### config.mk
export PLATFORM = asap7
export DESIGN_NAME = pos_mask_builder
export DESIGN_NICKNAME = d
export VERILOG_FILES = /design/src/rtl/pos_mask_builder.sv
export SDC_FILE = /design/constraint.sdc
export NUM_CORES = 1
export LEC_CHECK = 0
export BUFFER_PORTS_ARGS = -buffer_cell BUFx2_ASAP7_75t_R
export CAP_MARGIN = 5
export CORE_MARGIN = 1
export CORE_UTILIZATION = 48
export CORNER = BC
export DETAILED_ROUTE_END_ITERATION = 8
export GPL_TIMING_DRIVEN = 1
export HOLD_SLACK_MARGIN = 15.0
export PLACE_DENSITY = 0.71
export SLEW_MARGIN = 40
export SYNTH_ARGS = -nofsm -noshare
export SYNTH_HDL_FRONTEND = slang
export SYNTH_SLANG_ARGS = --single-unit
### constraint.sdc
# times in ps, capacitances in fF
create_clock -name clk -period 419 [get_ports clk]
set_input_delay 62.85 -clock clk [delete_from_list [all_inputs] [get_ports clk]]
set_output_delay 62.85 -clock clk [all_outputs]
set_load 0.5 [all_outputs]
### src/rtl/pos_mask_builder.sv
// Accumulates a stream of bit-position indices into a bitmask and presents it with its popcount.
// Optional duplicate-index reporting (out_dup) is enabled by defining POS_MASK_DUP_EN.
module pos_mask_builder #(
  parameter int WIDTH = 8,
  parameter int POS_W = $clog2(WIDTH),
  parameter int CNT_W = $clog2(WIDTH + 1)
) (
  input  logic             clk,
  input  logic             rst_n,
  input  logic             in_valid,
  output logic             in_ready,
  input  logic [POS_W-1:0] in_pos,
  input  logic             in_last,
  output logic             out_valid,
  input  logic             out_ready,
  output logic [WIDTH-1:0] out_mask,
  output logic [CNT_W-1:0] out_count,
  output logic             out_oor
`ifdef POS_MASK_DUP_EN
  ,
  output logic             out_dup
`endif
);

  typedef enum logic {ACCUM, HOLD} state_t;

  function automatic logic pos_in_range(input logic [POS_W-1:0] p);
    return 32'(p) < WIDTH;
  endfunction

  function automatic logic [CNT_W-1:0] popcount(input logic [WIDTH-1:0] v);
    logic [CNT_W-1:0] c;
    c = '0;
    for (int i = 0; i < WIDTH; i++) c = c + CNT_W'(v[i]);
    return c;
  endfunction

  state_t           state_q, state_d;
  logic [WIDTH-1:0] acc_p0, acc_d;
  logic             oor_p0, oor_d;
  logic             vld_p1, vld_d;
  logic [WIDTH-1:0] mask_p1, mask_d;
  logic [CNT_W-1:0] cnt_p1, cnt_d;
  logic             oor_p1, oor1_d;
`ifdef POS_MASK_DUP_EN
  logic             dup_p0, dup_d;
  logic             dup_p1, dup1_d;
  logic             dup_new;
`endif

  logic             beat;
  logic             inr;
  logic [WIDTH-1:0] onehot;
  logic [WIDTH-1:0] acc_new;
  logic             oor_new;

  assign in_ready = (state_q == ACCUM) ? 1'b1 : out_ready;
  assign beat     = in_valid & in_ready;
  assign inr      = pos_in_range(in_pos);
  // Out-of-range shifts fall off the top, so onehot is zero for them.
  assign onehot   = WIDTH'(1) << in_pos;
  assign acc_new  = acc_p0 | onehot;
  assign oor_new  = oor_p0 | ~inr;
`ifdef POS_MASK_DUP_EN
  assign dup_new  = dup_p0 | (inr & |(acc_p0 & onehot));
`endif

  always_comb begin
    state_d = state_q;
    acc_d   = acc_p0;
    oor_d   = oor_p0;
    vld_d   = vld_p1;
    mask_d  = mask_p1;
    cnt_d   = cnt_p1;
    oor1_d  = oor_p1;
`ifdef POS_MASK_DUP_EN
    dup_d   = dup_p0;
    dup1_d  = dup_p1;
`endif
    // In HOLD acc_p0 is always zero, so a beat there naturally starts a fresh frame.
    if (beat) begin
      if (in_last) begin
        mask_d  = acc_new;
        cnt_d   = popcount(acc_new);
        oor1_d  = oor_new;
        vld_d   = 1'b1;
        acc_d   = '0;
        oor_d   = 1'b0;
        state_d = HOLD;
`ifdef POS_MASK_DUP_EN
        dup1_d  = dup_new;
        dup_d   = 1'b0;
`endif
      end else begin
        acc_d   = acc_new;
        oor_d   = oor_new;
        vld_d   = 1'b0;
        state_d = ACCUM;
`ifdef POS_MASK_DUP_EN
        dup_d   = dup_new;
`endif
      end
    end else if (state_q == HOLD && out_ready) begin
      vld_d   = 1'b0;
      state_d = ACCUM;
    end
  end

  // Stage boundary: frame accumulator (p0) and presented result (p1)
  always_ff @(posedge clk or negedge rst_n) begin
    if (!rst_n) begin
      state_q <= ACCUM;
      acc_p0  <= '0;
      oor_p0  <= 1'b0;
      vld_p1  <= 1'b0;
      mask_p1 <= '0;
      cnt_p1  <= '0;
      oor_p1  <= 1'b0;
`ifdef POS_MASK_DUP_EN
      dup_p0  <= 1'b0;
      dup_p1  <= 1'b0;
`endif
    end else begin
      state_q <= state_d;
      acc_p0  <= acc_d;
      oor_p0  <= oor_d;
      vld_p1  <= vld_d;
      mask_p1 <= mask_d;
      cnt_p1  <= cnt_d;
      oor_p1  <= oor1_d;
`ifdef POS_MASK_DUP_EN
      dup_p0  <= dup_d;
      dup_p1  <= dup1_d;
`endif
    end
  end

  assign out_valid = vld_p1;
  assign out_mask  = mask_p1;
  assign out_count = cnt_p1;
  assign out_oor   = oor_p1;
`ifdef POS_MASK_DUP_EN
  assign out_dup   = dup_p1;
`endif

endmodule

==> results.md <==
## Synth
* share of synthesized cell area in and, or, nand and nor gates: 0.171
* area share of xor/xnor cells in the synthesized design: 0.00943
* number of synthesized register bits: 21
* dominant combinational cell family by area after synthesis: compound AO/OA/AOI/OAI gates
* Syn Inst Count: 122
* average size of a mapped cell: 0.139 um^2
* Post-Synthesis Cell Area: 17.0 um^2
* number of warning messages in the yosys log: 1
* synthesized-area fraction occupied by ao, oa, aoi and oai cells: 0.189
* portion of the post-synthesis area used by sequential elements: 0.468
* distinct cell type count after synthesis: 26
* post-synthesis adder-cell area fraction: 0.0480

## Timing
* post-layout minimum cycle time: 356 ps
* Setup Skew: 2.63 ps
* unrepaired setup endpoints after global routing: false
* final count of pins violating max slew: 0
* peak clock frequency supported by timing: 2810 MHz
* Final Hold Vio Count: 0
* max-slew headroom at the worst pin: 0.762
* Final Cycle Share: 0.849
* Final setup viols: 0
* Slew @ Worst Pin: 76.2 ps
* Final TNS setup: 0 ps

## Worst setup path
* crit-path cells: BUFx2, INVx1, AND2x2, AO21x1, FAx1, INVx1, FAx1, INVx1, FAx1, INVx1, FAx1, OR2x2, OR3x1, OA21x2, AOI21x1
* slowest stage delay, CP: 50 ps
* Crit path max-delay family: adder cells
* data required time of the critical path: 440 ps
* nature of the critical path startpoint: primary input
* number of gates on the worst path with buffers counted: 15
* kind of critical path: in -> reg
* depth of the worst register-to-register path: 13
* worst path buffer plus inverter count: 5
* Crit path arrival time: 377 ps
* library cell contributing the largest single delay on the critical path: FAx1_ASAP7_75t_R
* CP Max Fanout: 3
* Setup crit end kind: flop

## Floorplan
* top-level port count: 23
* Total Die Area: 63.3 um^2
* std cell rows: 21
* CORE AREA: 33.4 um^2
* chip width: 7.95 um
* vertical die dimension: 7.95 um
* initial standard-cell utilization of the core: 0.510

## Clocking
* post-CTS setup-driven buffer insertion count: 0
* CTS buffer count: 3
* CTS tree: done
* number of hold-repair buffers added at the cts stage: 0
* maximum level of the CTS H-tree: 1
* total of cells resized after clock tree synthesis: 0
* Longest Clk Path Bufs: 2
* Clock Sink Count: 21
* Skew-Pair Late Insertion Delay: 35 ps
* clock edge transition at the registers on the reported setup and hold paths: 26 ps
* Root Buffer Master: BUFx2_ASAP7_75t_R

## Route
* sum of routed wire segments on M2: 105 um
* DRC marker count from the first detailed-route iteration: 23
* M3 Routed Length: 127 um
* post-route DRC violation count: 0
* sum of M4 wire segment lengths after detailed routing: 24 um
* detailed-route via count: 1123
* antenna-violating nets left: 0
* vias per std cell: 5.53
* post-detailed-routing wire length: 272 um
* detailed-routing iteration count for the pre-antenna-repair pass: 2
* routed len/inst: 1.34 um

## Global route
* wire length of the first global-routing pass: 485 um
* maximum number of pins on one net before global-route repair: 23
* aggregate global-route resource usage: 0.0617
* total global routing overflow: 0
* via count of the first global-routing pass: 1096

## Placement
* estimated wirelength of the detail-placed design: 209 um
* Final GP Congestion: 0.472
* Placed Instances: 199
* IO buf count: 21
* post-placement cell area: 20.0 um^2

## Finish
* fin nets: 174
* Non-Filler Instances: 203
* Finished Cell Area: 20.3 um^2
* register cell area after layout: 7.96 um^2
* share of final-layout standard cells stronger than drive strength 1: 0.304
* number of fillers in the final layout: 186
* area of combinational cells with multiple inputs: 7.09 um^2
* synthesis-to-layout area growth: 19.2%
* Inserted Diodes: 0

## Pwr
* peak supply drop: 4.50 mV
* leakage power summed over all cells: 9.24 nW
* Final Power: 191 uW
* ratio of total power to cell area: 9430 nW/um^2

## Outcome
* result of the run: finished clean

## Hold path
* worst min path class: in -> async

## Flow run
* number of max-cap violations: 0

==> state kept, by name, summed over array words and instances, names as in the netlist <==
register,flops
state_q,1
out_count,4
out_mask,8
acc_p0,8
==> routing by layer <==
layer	share of wire	up-vias	global-route usage
M1	-	425	-
M2	0.39	624	0.138
M3	0.47	57	0.118
M4	0.088	17	0.0225
M5	0.048	0	0.0276
M6	0	0	0
M7	0	-	0
==> per-stage QoR <==
stage               worst slack [ps]   util  hold WS [ps]
CTS                             63.4  0.608          34.4
global placement                34.2  0.599          39.3
detailed placement              28.6  0.599          39.5
floorplan                       64.6      -          38.0
finish                          63.4  0.608          33.8
global route                    49.7  0.608          33.8
==> cell usage in the layout (no fill, tap or decap), types with 2 or more instances in the layout <==
cell | synthesis | routed
AND2x2_ASAP7_75t_R | 2 | 2
NAND2x1_ASAP7_75t_R | 10 | 10
FAx1_ASAP7_75t_R | 4 | 4
INVx1_ASAP7_75t_R | 26 | 26
AOI21x1_ASAP7_75t_R | 3 | 3
OR2x2_ASAP7_75t_R | 6 | 6
AND3x1_ASAP7_75t_R | 6 | 6
TIEHIx1_ASAP7_75t_R | 1 | 21
OR3x1_ASAP7_75t_R | 2 | 2
OA21x2_ASAP7_75t_R | 11 | 11
BUFx2_ASAP7_75t_R | 1 | 25
AO21x1_ASAP7_75t_R | 11 | 11
OAI21x1_ASAP7_75t_R | 3 | 3
DFFASRHQNx1_ASAP7_75t_R | 21 | 21
==> area by class of cell <==
type	count	area share
clock buffer	4	0.0144
inverter	26	0.0561
multi-input combinational	66	0.349
sequential	21	0.393
tap	42	0.0604
tie	22	0.0474
timing repair buffer	22	0.0798
==> cells by family after synthesis <==
family	after synthesis
DFF	21
buffers and inverters	33
adders and majority gates	4
AOI/OAI and AO/OA	31
xor gates and xnor gates	1
and+or+nand+nor	30
other	2
==> synth_stat cells <==
master / count / area share
BUFx2_ASAP7_75t_R: 1 / 0.0043
AO21x1_ASAP7_75t_R: 11 / 0.057
AOI21x1_ASAP7_75t_R: 3 / 0.021
NAND2x1_ASAP7_75t_R: 10 / 0.051
AND3x1_ASAP7_75t_R: 6 / 0.031
TIELOx1_ASAP7_75t_R: 1 / 0.0026
OA21x2_ASAP7_75t_R: 11 / 0.066
AOI211x1_ASAP7_75t_R: 1 / 0.010
AND4x1_ASAP7_75t_R: 1 / 0.0060
OR3x4_ASAP7_75t_R: 1 / 0.0077
FAx1_ASAP7_75t_R: 4 / 0.048
OAI21x1_ASAP7_75t_R: 3 / 0.021
BUFx4f_ASAP7_75t_R: 1 / 0.0069
AO22x1_ASAP7_75t_R: 1 / 0.0077
OR4x1_ASAP7_75t_R: 1 / 0.0060
OR3x1_ASAP7_75t_R: 2 / 0.010
OR2x2_ASAP7_75t_R: 6 / 0.031
BUFx6f_ASAP7_75t_R: 2 / 0.017
BUFx3_ASAP7_75t_R: 3 / 0.015
TIEHIx1_ASAP7_75t_R: 1 / 0.0026
AND2x2_ASAP7_75t_R: 2 / 0.010
NAND3x2_ASAP7_75t_R: 1 / 0.017
INVx1_ASAP7_75t_R: 26 / 0.067
XOR2x2_ASAP7_75t_R: 1 / 0.0094
OA211x2_ASAP7_75t_R: 1 / 0.0069
DFFASRHQNx1_ASAP7_75t_R: 21 / 0.47
==> power by group <==
part / total [mW] / switching [mW] / internal, mW
registers: 0.0796 / 0.00617 / 0.0734
clock network: 0.0356 / 0.0228 / 0.0128
logic: 0.0761 / 0.0367 / 0.0394
==> worst paths after layout <==
path                              start           end  slack, ps
max reg2reg                   acc_p0[1]  out_count[3]         80
min                               rst_n  out_count[3]         34
min reg2reg                out_count[3]  out_count[3]         40
max                           in_pos[2]  out_count[3]         63
min in group clk           out_count[3]  out_count[3]         40
max in group asynchronous         rst_n     acc_p0[7]        369
Note: power is estimated with default switching activity, not from simulation.
